--- config.mk ---
export PLATFORM = asap7
export DESIGN_NAME = lsu_mem_master
export DESIGN_NICKNAME = d
export VERILOG_FILES = /design/src/rtl/lsu_mem_master.sv
export SDC_FILE = /design/constraint.sdc
export NUM_CORES = 1
export LEC_CHECK = 0
export ABC_AREA = 1
export BUFFER_PORTS_ARGS = -buffer_cell BUFx4_ASAP7_75t_R
export CAP_MARGIN = 20
export CORE_ASPECT_RATIO = 1.1
export CORE_MARGIN = 0.5
export CORE_UTILIZATION = 57
export CORNER = BC
export CTS_CLUSTER_DIAMETER = 50
export DETAILED_ROUTE_END_ITERATION = 10
export GPL_TIMING_DRIVEN = 0
export PLACE_DENSITY = 0.87
export SYNTH_ARGS = -nofsm -noshare
export SYNTH_HDL_FRONTEND = slang
export SYNTH_SLANG_ARGS = --single-unit
--- constraint.sdc ---
# times in ps, capacitances in fF
create_clock -name clk_i -period 515 [get_ports clk_i]
set_input_delay 51.5 -clock clk_i [delete_from_list [all_inputs] [get_ports clk_i]]
set_output_delay 51.5 -clock clk_i [all_outputs]
set_load 5 [all_outputs]
--- src/rtl/lsu_mem_master.sv ---
// Load/store initiator between the execute stage and a word-addressed, byte-strobed RAM.
// Latency: aligned access responds 2 cycles after accept, split access 3, error 1.
// Backpressure: one request in flight; req_ready_o low until the response handshakes on resp_ready_i.
//
// Ports:
//   clk_i, reset_i         clock, synchronous active-high reset
//   req_*_i / req_ready_o  request handshake (we, size, unsigned, byte address, store data)
//   resp_*_o / resp_ready_i response handshake (extended load data, error flag)
//   mem_*_o, mem_rdata_i   word-aligned RAM port; mem_rdata_i is combinational for mem_addr_o
//
// Build option: define LSU_MISALIGN_SPLIT_EN to split word-boundary-crossing accesses into two
// RAM cycles; without it, any access that is not naturally aligned returns an error.
module lsu_mem_master #(
    parameter int ADDR_W = 32
) (
    input  logic              clk_i,
    input  logic              reset_i,
    input  logic              req_valid_i,
    output logic              req_ready_o,
    input  logic              req_we_i,
    input  logic [1:0]        req_size_i,
    input  logic              req_unsigned_i,
    input  logic [ADDR_W-1:0] req_addr_i,
    input  logic [31:0]       req_wdata_i,
    output logic              resp_valid_o,
    input  logic              resp_ready_i,
    output logic [31:0]       resp_rdata_o,
    output logic              resp_err_o,
    output logic [ADDR_W-1:0] mem_addr_o,
    output logic              mem_wen_o,
    output logic [3:0]        mem_wstrb_o,
    output logic [31:0]       mem_wdata_o,
    input  logic [31:0]       mem_rdata_i
);

    typedef enum logic [1:0] {
        IDLE = 2'd0,
        ACC0 = 2'd1,
        ACC1 = 2'd2,
        RESP = 2'd3
    } state_e;

    state_e            state_q, state_d;
    logic              we_q;
    logic [1:0]        size_q;
    logic              uns_q;
    logic [ADDR_W-1:0] addr_q;
    logic [31:0]       wdata_q;
    logic [31:0]       lo_q;
    logic              err_q;
`ifdef LSU_MISALIGN_SPLIT_EN
    logic [31:0]       hi_q;
`endif

    // Request-time error detection, evaluated on the raw request in IDLE.
    logic req_err;
    always_comb begin
        req_err = (req_size_i == 2'b11);
`ifndef LSU_MISALIGN_SPLIT_EN
        if (req_size_i == 2'b01 && req_addr_i[0])
            req_err = 1'b1;
        if (req_size_i == 2'b10 && req_addr_i[1:0] != 2'b00)
            req_err = 1'b1;
`endif
    end

    // Byte-lane shift amount and base word address of the latched request.
    logic [4:0]        sh;
    logic [ADDR_W-1:0] word_addr;
    logic [3:0]        size_mask;
    assign sh        = {addr_q[1:0], 3'b000};
    assign word_addr = {addr_q[ADDR_W-1:2], 2'b00};

    always_comb begin
        unique case (size_q)
            2'b00:   size_mask = 4'b0001;
            2'b01:   size_mask = 4'b0011;
            default: size_mask = 4'b1111;
        endcase
    end

`ifdef LSU_MISALIGN_SPLIT_EN
    // Shifting into an 8-lane window: the upper half is what spills into the next word.
    logic [7:0]  strb8;
    logic [63:0] wd64;
    logic [3:0]  nbytes;
    logic        crossing;
    assign strb8    = {4'b0000, size_mask} << addr_q[1:0];
    assign wd64     = {32'b0, wdata_q} << sh;
    assign nbytes   = (size_q == 2'b00) ? 4'd1 : (size_q == 2'b01) ? 4'd2 : 4'd4;
    assign crossing = ({2'b00, addr_q[1:0]} + nbytes) > 4'd4;
`endif

    // Load extraction: byte-align the captured word(s), then extend to 32 bits.
    logic [31:0] ld_win;
    logic [31:0] ld_data;
`ifdef LSU_MISALIGN_SPLIT_EN
    assign ld_win = 32'({hi_q, lo_q} >> sh);
`else
    assign ld_win = lo_q >> sh;
`endif

    always_comb begin
        unique case (size_q)
            2'b00:   ld_data = uns_q ? {24'b0, ld_win[7:0]}  : {{24{ld_win[7]}},  ld_win[7:0]};
            2'b01:   ld_data = uns_q ? {16'b0, ld_win[15:0]} : {{16{ld_win[15]}}, ld_win[15:0]};
            default: ld_data = ld_win;
        endcase
    end

    always_ff @(posedge clk_i) begin
        if (reset_i) begin
            state_q <= IDLE;
            we_q    <= 1'b0;
            size_q  <= 2'b00;
            uns_q   <= 1'b0;
            addr_q  <= '0;
            wdata_q <= '0;
            lo_q    <= '0;
            err_q   <= 1'b0;
`ifdef LSU_MISALIGN_SPLIT_EN
            hi_q    <= '0;
`endif
        end else begin
            state_q <= state_d;
            if (state_q == IDLE && req_valid_i) begin
                we_q    <= req_we_i;
                size_q  <= req_size_i;
                uns_q   <= req_unsigned_i;
                addr_q  <= req_addr_i;
                wdata_q <= req_wdata_i;
                err_q   <= req_err;
            end
            if (state_q == ACC0 && !we_q)
                lo_q <= mem_rdata_i;
`ifdef LSU_MISALIGN_SPLIT_EN
            if (state_q == ACC1 && !we_q)
                hi_q <= mem_rdata_i;
`endif
        end
    end

    always_comb begin
        state_d      = state_q;
        req_ready_o  = 1'b0;
        resp_valid_o = 1'b0;
        resp_rdata_o = '0;
        resp_err_o   = 1'b0;
        mem_addr_o   = '0;
        mem_wen_o    = 1'b0;
        mem_wstrb_o  = '0;
        mem_wdata_o  = '0;

        unique case (state_q)
            IDLE: begin
                req_ready_o = 1'b1;
                if (req_valid_i)
                    state_d = req_err ? RESP : ACC0;
            end
            ACC0: begin
                mem_addr_o = word_addr;
                if (we_q) begin
                    mem_wen_o = 1'b1;
`ifdef LSU_MISALIGN_SPLIT_EN
                    mem_wstrb_o = strb8[3:0];
                    mem_wdata_o = wd64[31:0];
`else
                    mem_wstrb_o = size_mask << addr_q[1:0];
                    mem_wdata_o = wdata_q << sh;
`endif
                end
`ifdef LSU_MISALIGN_SPLIT_EN
                state_d = crossing ? ACC1 : RESP;
`else
                state_d = RESP;
`endif
            end
            ACC1: begin
`ifdef LSU_MISALIGN_SPLIT_EN
                // Next word; the adder width makes the top word wrap to address 0.
                mem_addr_o = word_addr + ADDR_W'(4);
                if (we_q) begin
                    mem_wen_o   = 1'b1;
                    mem_wstrb_o = strb8[7:4];
                    mem_wdata_o = wd64[63:32];
                end
`endif
                state_d = RESP;
            end
            RESP: begin
                resp_valid_o = 1'b1;
                resp_err_o   = err_q;
                resp_rdata_o = (we_q || err_q) ? 32'b0 : ld_data;
                if (resp_ready_i)
                    state_d = IDLE;
            end
            default: state_d = IDLE;
        endcase

        // A cycle under reset must never write, even mid-access.
        if (reset_i)
            mem_wen_o = 1'b0;
    end

endmodule
==> flow_summary.yaml, run 1 <==
routing:
  remaining_drc_errors: 0
  drt-initial-drc-count: 143
  wl_um: 2240
  m2_length_um: 734
  first_pass_iters: 3
  wl_m4_um: 303
  num_vias: 7641
  vias_per_cell: 7.28
  m3WireLength_um: 1110
  wl_per_cell_um: 2.13
  antenna_left: 0
die:
  die-area_sq_um: 178
  fp.dieH_um: 13.9
  chipWidth_um: 12.8
  pin_count: 208
  initial_core_util: 0.585
  core-area_sq_um: 148
  row_count: 47
min_path:
  min-delay-start: "req_addr_i[22]"
  hold_path_depth: 2
  min_path_type: "in2reg"
  whs_endpoint: "addr_q[22]"
layout:
  drive_gt1_frac: 0.499
  fin_util: 0.763
  mostFrequentLayoutCell: "BUFx4"
  fin_cells: 1050
  antenna-diode-count: 0
  final_cell_mix: "214 x BUFx4, 121 x OA21x2, 103 x DFFHQNx1"
  fin_nets: 1055
  synthToLayoutAreaGrowth_pct: 30.3
yosys:
  synth_area_leader_cell: "DFFHQNx1"
  syn_area_sq_um: 86.6
  synth_area_leaders: "DFFHQNx1 35%, OA21x2 14%, NAND2x1 9.2%"
  syn_inst: 734
  ys_ff_latch: 103
  yosysWarnings: 1
  synth_top_area_share: 0.347
  seq_area_frac_synth: 0.347
  ys_types: 24
  syn_area_per_cell_sq_um: 0.118
place:
  dp.final_hpwl_um: 1770
  gp_congestion: 0.595
  port_buffers: 205
  dpl.cell_count: 1034
timing:
  finClkSkew_ps: 2.60
  hold_viol: 0
  fmax_ghz: 3.13
  setup-violations-final: 0
  worstMarginPinSlew_ps: 78.6
  drv_slew: 0
  min_period_ps: 320
  fin_setup_tns_ps: 0
  fin_crit_sh: 0.621
  rsz0062_at_grt: "false"
  relSlewSlack: 0.754
clock_network:
  clkTransAtPathRegs_ps: 24
  cts_resized: 0
  numCtsBuffers: 9
  postCtsSetupBuffers: 0
  clk_path_buf_depth: 2
  htreeDepth: 3
  cts_root_buf: "BUFx4"
  cts_tree: "done"
  ctsHoldBuffers: 0
  clk_latency_ps: 49
  clock-sinks: 103
critical_path:
  reg2reg_setup_slack_ps: 333
  path_class: "reg2out"
  cp-end-kind: "output pin"
  arrival_ps: 268
  r2r_start: "state_q[0]"
  critPathLaunchType: "flip-flop"
  worstPathMaxFanout: 10
  r2r_end: "wdata_q[16]"
  r2r_cells: 6
  required_ps: 464
grt:
  grt_pass1_wl_um: 3530
  first_global_vias: 7399
  overflow: 0
  grt_start_max_net_pins: 18
  grt_util_all_layers: 0.156
power_and_ir_drop:
  p_sw_mw: 0.281
  leakage_nw: 75.6
  intPower_mw: 0.594
  pwr_density_cell_mw_per_mm2: 7750
  ir_drop_v: 0.00253
  swShare: 0.321
  seqPwrFrac: 0.420
  power_frac_comb: 0.329
  clockPowerShare: 0.251
job:
  drv_cap: 0
run_status:
  status: "finished, final reports clean"
==> how the worst max path moves through the flow <==
stage	startpoint	to	slack [ps]	cells past startpoint
after floorplan	addr_q[0]	resp_rdata_o[16]	283	8
after global placement	addr_q[0]	resp_rdata_o[18]	258	9
after detailed placement	addr_q[0]	resp_rdata_o[25]	255	9
after CTS	addr_q[0]	resp_rdata_o[19]	198	9
after global routing	addr_q[0]	resp_rdata_o[17]	188	9
final	addr_q[0]	resp_rdata_o[17]	195	9
==> cells in the mapped netlist <==
cell	count
NOR2x2	2
OA211x2	42
AND3x1	42
OAI21x1	14
NOR2x1	25
BUFx4f	3
DFFHQNx1	103
AND2x2	18
INVx2	2
INVx4	1
BUFx12f	1
AO221x1	1
OR5x1	1
BUFx6f	1
INVx1	72
AOI21x1	44
NAND2x2	2
TIELOx1	1
OR4x1	8
BUFx3	7
BUFx2	56
NAND2x1	91
OA21x2	121
AO21x1	76
==> state kept, by name, indices dropped and copies added, names as in the netlist <==
signal   cells
state_q      2
lo_q        32
addr_q      32
size_q       2
uns_q        1
wdata_q     32
we_q         1
err_q        1
==> metrics by stage <==
| step | worst slack (ps) | hold WS, ps | power, mW | area, sq um |
|---|---|---|---|---|
| final | 195 | 18.0 | 0.874 | 113 |
| after CTS | 198 | 17.5 | 0.872 | 113 |
| after global routing | 188 | 15.5 | 0.894 | 113 |
| after detailed placement | 255 | 47.6 | 0.664 | 110 |
| after floorplan | 283 | 44.0 | 0.596 | 86.6 |
| after global placement | 258 | 45.4 | 0.660 | 110 |
==> final cells by class <==
class / instances / area (sq um)
Buffer: 68 / 5.45
Clock buffer: 13 / 2.03
Clock inverter: 3 / 0.525
Fill cell: 788 / 35.2
Inverter: 75 / 3.35
Multi-Input combinational cell: 487 / 47.7
Sequential cell: 103 / 30.0
Tap cell: 94 / 2.74
Tie cell: 2 / 0.0875
Timing Repair Buffer: 205 / 20.9
==> power groups by stage <==
stage               sequential, mW  combinational [mW]  clock [mW]
floorplan                    0.376               0.220           0
global placement             0.379               0.281           0
detailed placement           0.379               0.285           0
CTS                          0.367               0.286       0.219
global route                 0.369               0.297       0.227
finish                       0.368               0.288       0.219
==> metal layers <==
layer | track usage | share of wire | vias up
M1 | - | - | 2896
M5 | 0.0458 | 0.042 | 0
M7 | 0 | 0 | -
M4 | 0.0602 | 0.14 | 143
M3 | 0.325 | 0.49 | 641
M6 | 0 | 0 | 0
M2 | 0.326 | 0.33 | 3961
==> kinds of logic (layout without fill, tap and decap cells) <==
| logic type | Yosys count | after routing | synth area share |
|---|---|---|---|
| AOI/OAI and AO/OA | 298 | 298 | 0.356 |
| buffers and inverters | 143 | 364 | 0.102 |
| DFF | 103 | 103 | 0.347 |
| other | 1 | 2 | 0.000505 |
| and+or+nand+nor | 189 | 189 | 0.195 |
==> worst max-delay path, cell delays in order (launching register included) <==
cell and delay [ps]:
DFFHQNx1 58, INVx4 16, BUFx12f 18, NOR2x2 7
OAI21x1 13, AOI21x1 10, OAI21x1 32, BUFx6f 26
AOI21x1 9, BUFx4 24
No activity file was read; power rests on OpenSTA's default activity.
==> inputs of run 2 (changes only) <==
CORE_UTILIZATION = 48   (was 57)
PLACE_DENSITY = 0.79   (was 0.87)
clock period = 260 ps   (was 515 ps; I/O delays follow)
==> flow_summary.yaml, run 2 (synthesized netlist as in run 1, its figures left out) <==
timing:
  fin_crit_sh: 1.00
  hold_viol: 0
  rsz0062_at_grt: "true"
  drv_slew: 0
  setup-violations-final: 9
  fmax_ghz: 3.83
  fin_setup_tns_ps: -3.04
  relSlewSlack: 0.854
  whs_ps: 4.29
  layout_setup_ws_ps: -0.840
  finClkSkew_ps: 2.72
  min_period_ps: 261
  worstMarginPinSlew_ps: 46.7
power_and_ir_drop:
  swShare: 0.342
  intPower_mw: 1.11
  leakage_nw: 84.7
  power_frac_comb: 0.374
  seqPwrFrac: 0.433
  p_sw_mw: 0.575
  pwr_density_cell_mw_per_mm2: 13600
  clockPowerShare: 0.193
  ir_drop_v: 0.00438
clock_network:
  clkTransAtPathRegs_ps: 24
  cts_root_buf: "BUFx4"
  numCtsBuffers: 9
  clock-sinks: 103
  cts_tree: "done"
  htreeDepth: 3
  clk_path_buf_depth: 2
  clk_latency_ps: 50
die:
  core-area_sq_um: 179
  pin_count: 208
  die-area_sq_um: 208
  chipWidth_um: 13.8
  fp.dieH_um: 15.1
  initial_core_util: 0.484
  row_count: 52
place:
  port_buffers: 205
  dp.final_hpwl_um: 1760
  dpl.cell_count: 1044
  gp_congestion: 0.567
layout:
  fin_util: 0.689
  mostFrequentLayoutCell: "BUFx4"
  synthToLayoutAreaGrowth_pct: 42.3
  fin_nets: 1172
  drive_gt1_frac: 0.563
  fin_cells: 1176
  final_cell_mix: "188 x BUFx4, 146 x BUFx2, 121 x OA21x2"
  fillers: 995
  antenna-diode-count: 0
  reg_top3: "addr_q: 32 flops, lo_q: 32 flops, wdata_q: 32 flops"
routing:
  highest_layer: "M5"
  vias_per_cell: 6.87
  m2_length_um: 841
  wl_per_cell_um: 2.08
  drt-initial-drc-count: 179
  wl_m4_um: 286
  remaining_drc_errors: 0
  num_vias: 8082
  m3WireLength_um: 1230
  antenna_left: 0
  first_pass_iters: 3
  wl_um: 2440
critical_path:
  crit_family: "buffers and inverters"
  path_class: "reg2out"
  cp_num_buf_inv: 4
  cpMaxStageDelayCell: "DFFHQNx2"
  cp-end-kind: "output pin"
  slowest_delay_ps: 57
  required_ps: 234
  path_cells: "INVx4 -> BUFx12f -> NOR2x2 -> OAI21x1 -> AOI21x1 -> OAI21x1 -> BUFx6f -> AOI21x1 -> BUFx6f"
  critPathLaunchType: "flip-flop"
  arrival_ps: 235
  worstPathMaxFanout: 10
grt:
  overflow: 0
  first_global_vias: 7647
  grt_start_max_net_pins: 18
  grt_pass1_wl_um: 3720
  grt_util_all_layers: 0.141
min_path:
  min_path_type: "in2reg"
job:
  drv_cap: 0
run_status:
  status: "complete, but fails checks"
  violations: "setup timing"
run 2: cell count changes in the layout (fill, tap and decap cells not counted), sizes merged:
| cell | delta |
|---|---|
| CKINVDC | +1 |
| NOR2 | +1 |
| INV | +2 |
| BUF | +112 |
run 2: path summary, 6_finish.rpt:
path	startpoint	cells past startpoint	slack [ps]	endpoint
worst max-delay path	addr_q[0]	9	-0.8	resp_rdata_o[26]
worst min register to register	err_q	2	48	err_q
worst min-delay path	req_addr_i[13]	3	4	addr_q[13]
worst max register to register	state_q[0]	6	79	wdata_q[8]
run 2: through the flow:
stage / power (mW) / area [sq um] / worst slack, ps
after floorplan: 1.18 / 86.6 / 53.8
after global placement: 1.31 / 111 / 25.2
after detailed placement: 1.32 / 111 / 24.0
after CTS: 1.67 / 122 / -3.38
after global routing: 1.72 / 123 / -11.1
final: 1.68 / 123 / -0.840
run 2: tightest hold or removal path: cells and delay by family:
kind	cells	cell delay, ps
buffers and inverters	2	27
AO/OA/AOI/OAI	1	16
run 2: area by class of cell:
type	instances	area, sq um	share of cell area
plain buffers	68	6.11	0.0496
multi-input cells	488	48.0	0.390
well taps	104	3.03	0.0246
clock inverters	6	0.962	0.00781
flip-flops and latches	103	30.0	0.244
repair buffers	321	30.7	0.249
clock buffers	9	0.919	0.00745
inverters	75	3.40	0.0276
tie cells	2	0.0875	0.000710
run 2: power groups by stage:
stage | Sequential (mW) | Combinational [mW] | Clock [mW]
floorplan | 0.744 | 0.435 | 0
global placement | 0.751 | 0.561 | 0
detailed placement | 0.751 | 0.564 | 0
CTS | 0.728 | 0.615 | 0.325
global route | 0.732 | 0.651 | 0.343
finish | 0.728 | 0.629 | 0.325
run 2: per-layer routing:
layer,vias up,track usage
M1,3130,-
M2,4217,0.305
M3,609,0.294
M4,126,0.0432
M5,0,0.0402
M6,0,0
M7,-,0
run 2: timing repair:
| action | CTS | global route |
|---|---|---|
| resized for setup | 54 | 35 |
| setup endpoints to repair | 67 | 50 |
| pin swaps | 3 | 3 |
| setup buffers | 7 | 3 |
| gates cloned | 1 | 1 |
| endpoints found under the hold margin | 103 | 4 |
| hold buffers | 101 | 4 |
==> inputs of run 3 (changes only) <==
PLACE_DENSITY = not set   (was 0.79)
PLACE_DENSITY_LB_ADDON = 0.08   (was not set)
clock period = 220 ps   (was 260 ps; I/O delays follow)
==> flow_summary.yaml, run 3 (synthesized netlist as in run 1, its figures left out) <==
place:
  port_buffers: 205
  gp_congestion: 0.582
  dp.final_hpwl_um: 1770
  pre_cts_ws_ps: -8.87
routing:
  antenna_left: 0
  num_vias: 8561
  wl_m4_um: 272
  wl_um: 2530
  m2_length_um: 868
  drt-initial-drc-count: 123
  first_pass_iters: 4
  highest_layer: "M5"
  m3WireLength_um: 1300
  vias_per_cell: 6.79
  remaining_drc_errors: 0
  wl_per_cell_um: 2.01
layout:
  drive_gt1_frac: 0.611
  fin_util: 0.762
  reg_top3: "addr_q: 32 flops, lo_q: 32 flops, wdata_q: 32 flops"
  final_cell_mix: "198 x BUFx2, 153 x BUFx4, 121 x OA21x2"
  mostFrequentLayoutCell: "BUFx2"
  antenna-diode-count: 0
  synthToLayoutAreaGrowth_pct: 57.5
  fin_nets: 1256
timing:
  relSlewSlack: 0.741
  min_period_ps: 267
  rsz0062_at_grt: "true"
  worstMarginPinSlew_ps: 82.8
  fmax_ghz: 3.74
  drv_slew: 0
  finClkSkew_ps: 3.97
  fin_crit_sh: 1.22
  layout_setup_ws_ps: -47.3
  hold_viol: 0
  setup-violations-final: 68
clock_network:
  clkTransAtPathRegs_ps: 25
  htreeDepth: 3
  cts_root_buf: "BUFx4"
  clk_path_buf_depth: 2
  numCtsBuffers: 9
  cts_tree: "done"
  clock-sinks: 103
  clk_latency_ps: 52
grt:
  grt_util_all_layers: 0.148
  overflow: 0
  grt_start_max_net_pins: 21
  first_global_vias: 8296
  grt_pass1_wl_um: 3950
die:
  pin_count: 208
  die-area_sq_um: 208
  core-area_sq_um: 179
  row_count: 52
  fp.dieH_um: 15.1
  initial_core_util: 0.484
  chipWidth_um: 13.8
critical_path:
  arrival_ps: 245
  worstPathMaxFanout: 7
  path_class: "reg2out"
  critPathLaunchType: "flip-flop"
  cp-end-kind: "output pin"
  required_ps: 198
min_path:
  min_path_type: "in2reg"
run_status:
  violations: "setup timing"
  status: "complete, but fails checks"
power_and_ir_drop:
  ir_drop_v: 0.00611
  pwr_density_cell_mw_per_mm2: 16200
  leakage_nw: 101
job:
  drv_cap: 0
run 3: changes by cell type in the layout (fill, tap and decap cells not counted), moves of 9 or more:
| cell | previous run | this run |
|---|---|---|
| BUFx2 | 146 | 198 |
| BUFx6f | 30 | 76 |
| BUFx4 | 188 | 153 |
| BUFx3 | 21 | 36 |
| NOR2x1 | 24 | 13 |
| NOR2x2 | 4 | 15 |
| AND2x2 | 18 | 8 |
| AND2x4 | 0 | 10 |
| BUFx12f | 1 | 11 |
| NAND2x1 | 91 | 82 |
| NAND2x2 | 2 | 11 |
run 3: worst paths after layout:
check               from                to  slack, ps  depth (start not counted)
max            addr_q[0]  resp_rdata_o[24]        -47                          9
min          req_valid_i        state_q[0]          3                          4
max reg2reg   state_q[1]        wdata_q[8]         29                          7
min reg2reg        err_q             err_q         47                          2
run 3: through the flow:
stage,std cells,instance area (sq um),total power [mW],hold WS [ps],TNS [ps]
finish,1261,136,2.21,2.68,-2443
global route,1261,136,2.26,0.502,-2893
CTS,1247,135,2.18,0.0757,-2245
detailed placement,1044,111,1.55,44.5,-123
global placement,1044,111,1.55,44.4,-85.3
floorplan,735,86.6,1.39,26.8,0
run 3: repair_timing:
| action | 4_1_cts | 5_1_grt |
|---|---|---|
| pin swaps | 47 | 9 |
| hold buffers | 155 | 6 |
| gates cloned | 8 | 0 |
| setup buffers | 25 | 9 |
| resized for setup | 228 | 11 |
| setup endpoints to repair | 90 | 88 |
| hold endpoints to repair | 103 | 6 |
run 3: routing by layer:
metal | vias to the layer above | global-route usage
M1 | 3299 | -
M4 | 128 | 0.0453
M7 | - | 0
M3 | 622 | 0.320
M2 | 4512 | 0.314
M5 | 0 | 0.0338
M6 | 0 | 0
run 3: worst max-delay path: stages, from the launching register on:
cell	delay [ps]
DFFHQNx2	56
INVx4	14
BUFx12f	15
NOR2x2	6
OAI21x1	13
AOI21x1	10
OAI21x1	25
BUFx3	25
AOI21x1	10
BUFx6f	16
run 3: where the power goes:
part / internal [mW] / switching (mW)
combinational: 0.462 / 0.393
clock: 0.191 / 0.295
sequential: 0.807 / 0.0585
total: 1.46 / 0.746
run 3: final cells by class:
type                       count  area [sq um]
fill                         868          42.5
tie                            2        0.0875
clock buffer                  10          1.36
tap                          104          3.03
multi-input combinational    488          49.7
clock inverter                 6          1.53
inverter                      75          3.46
sequential                   103          30.0
timing repair buffer         407          40.5
buffer                        66          6.68
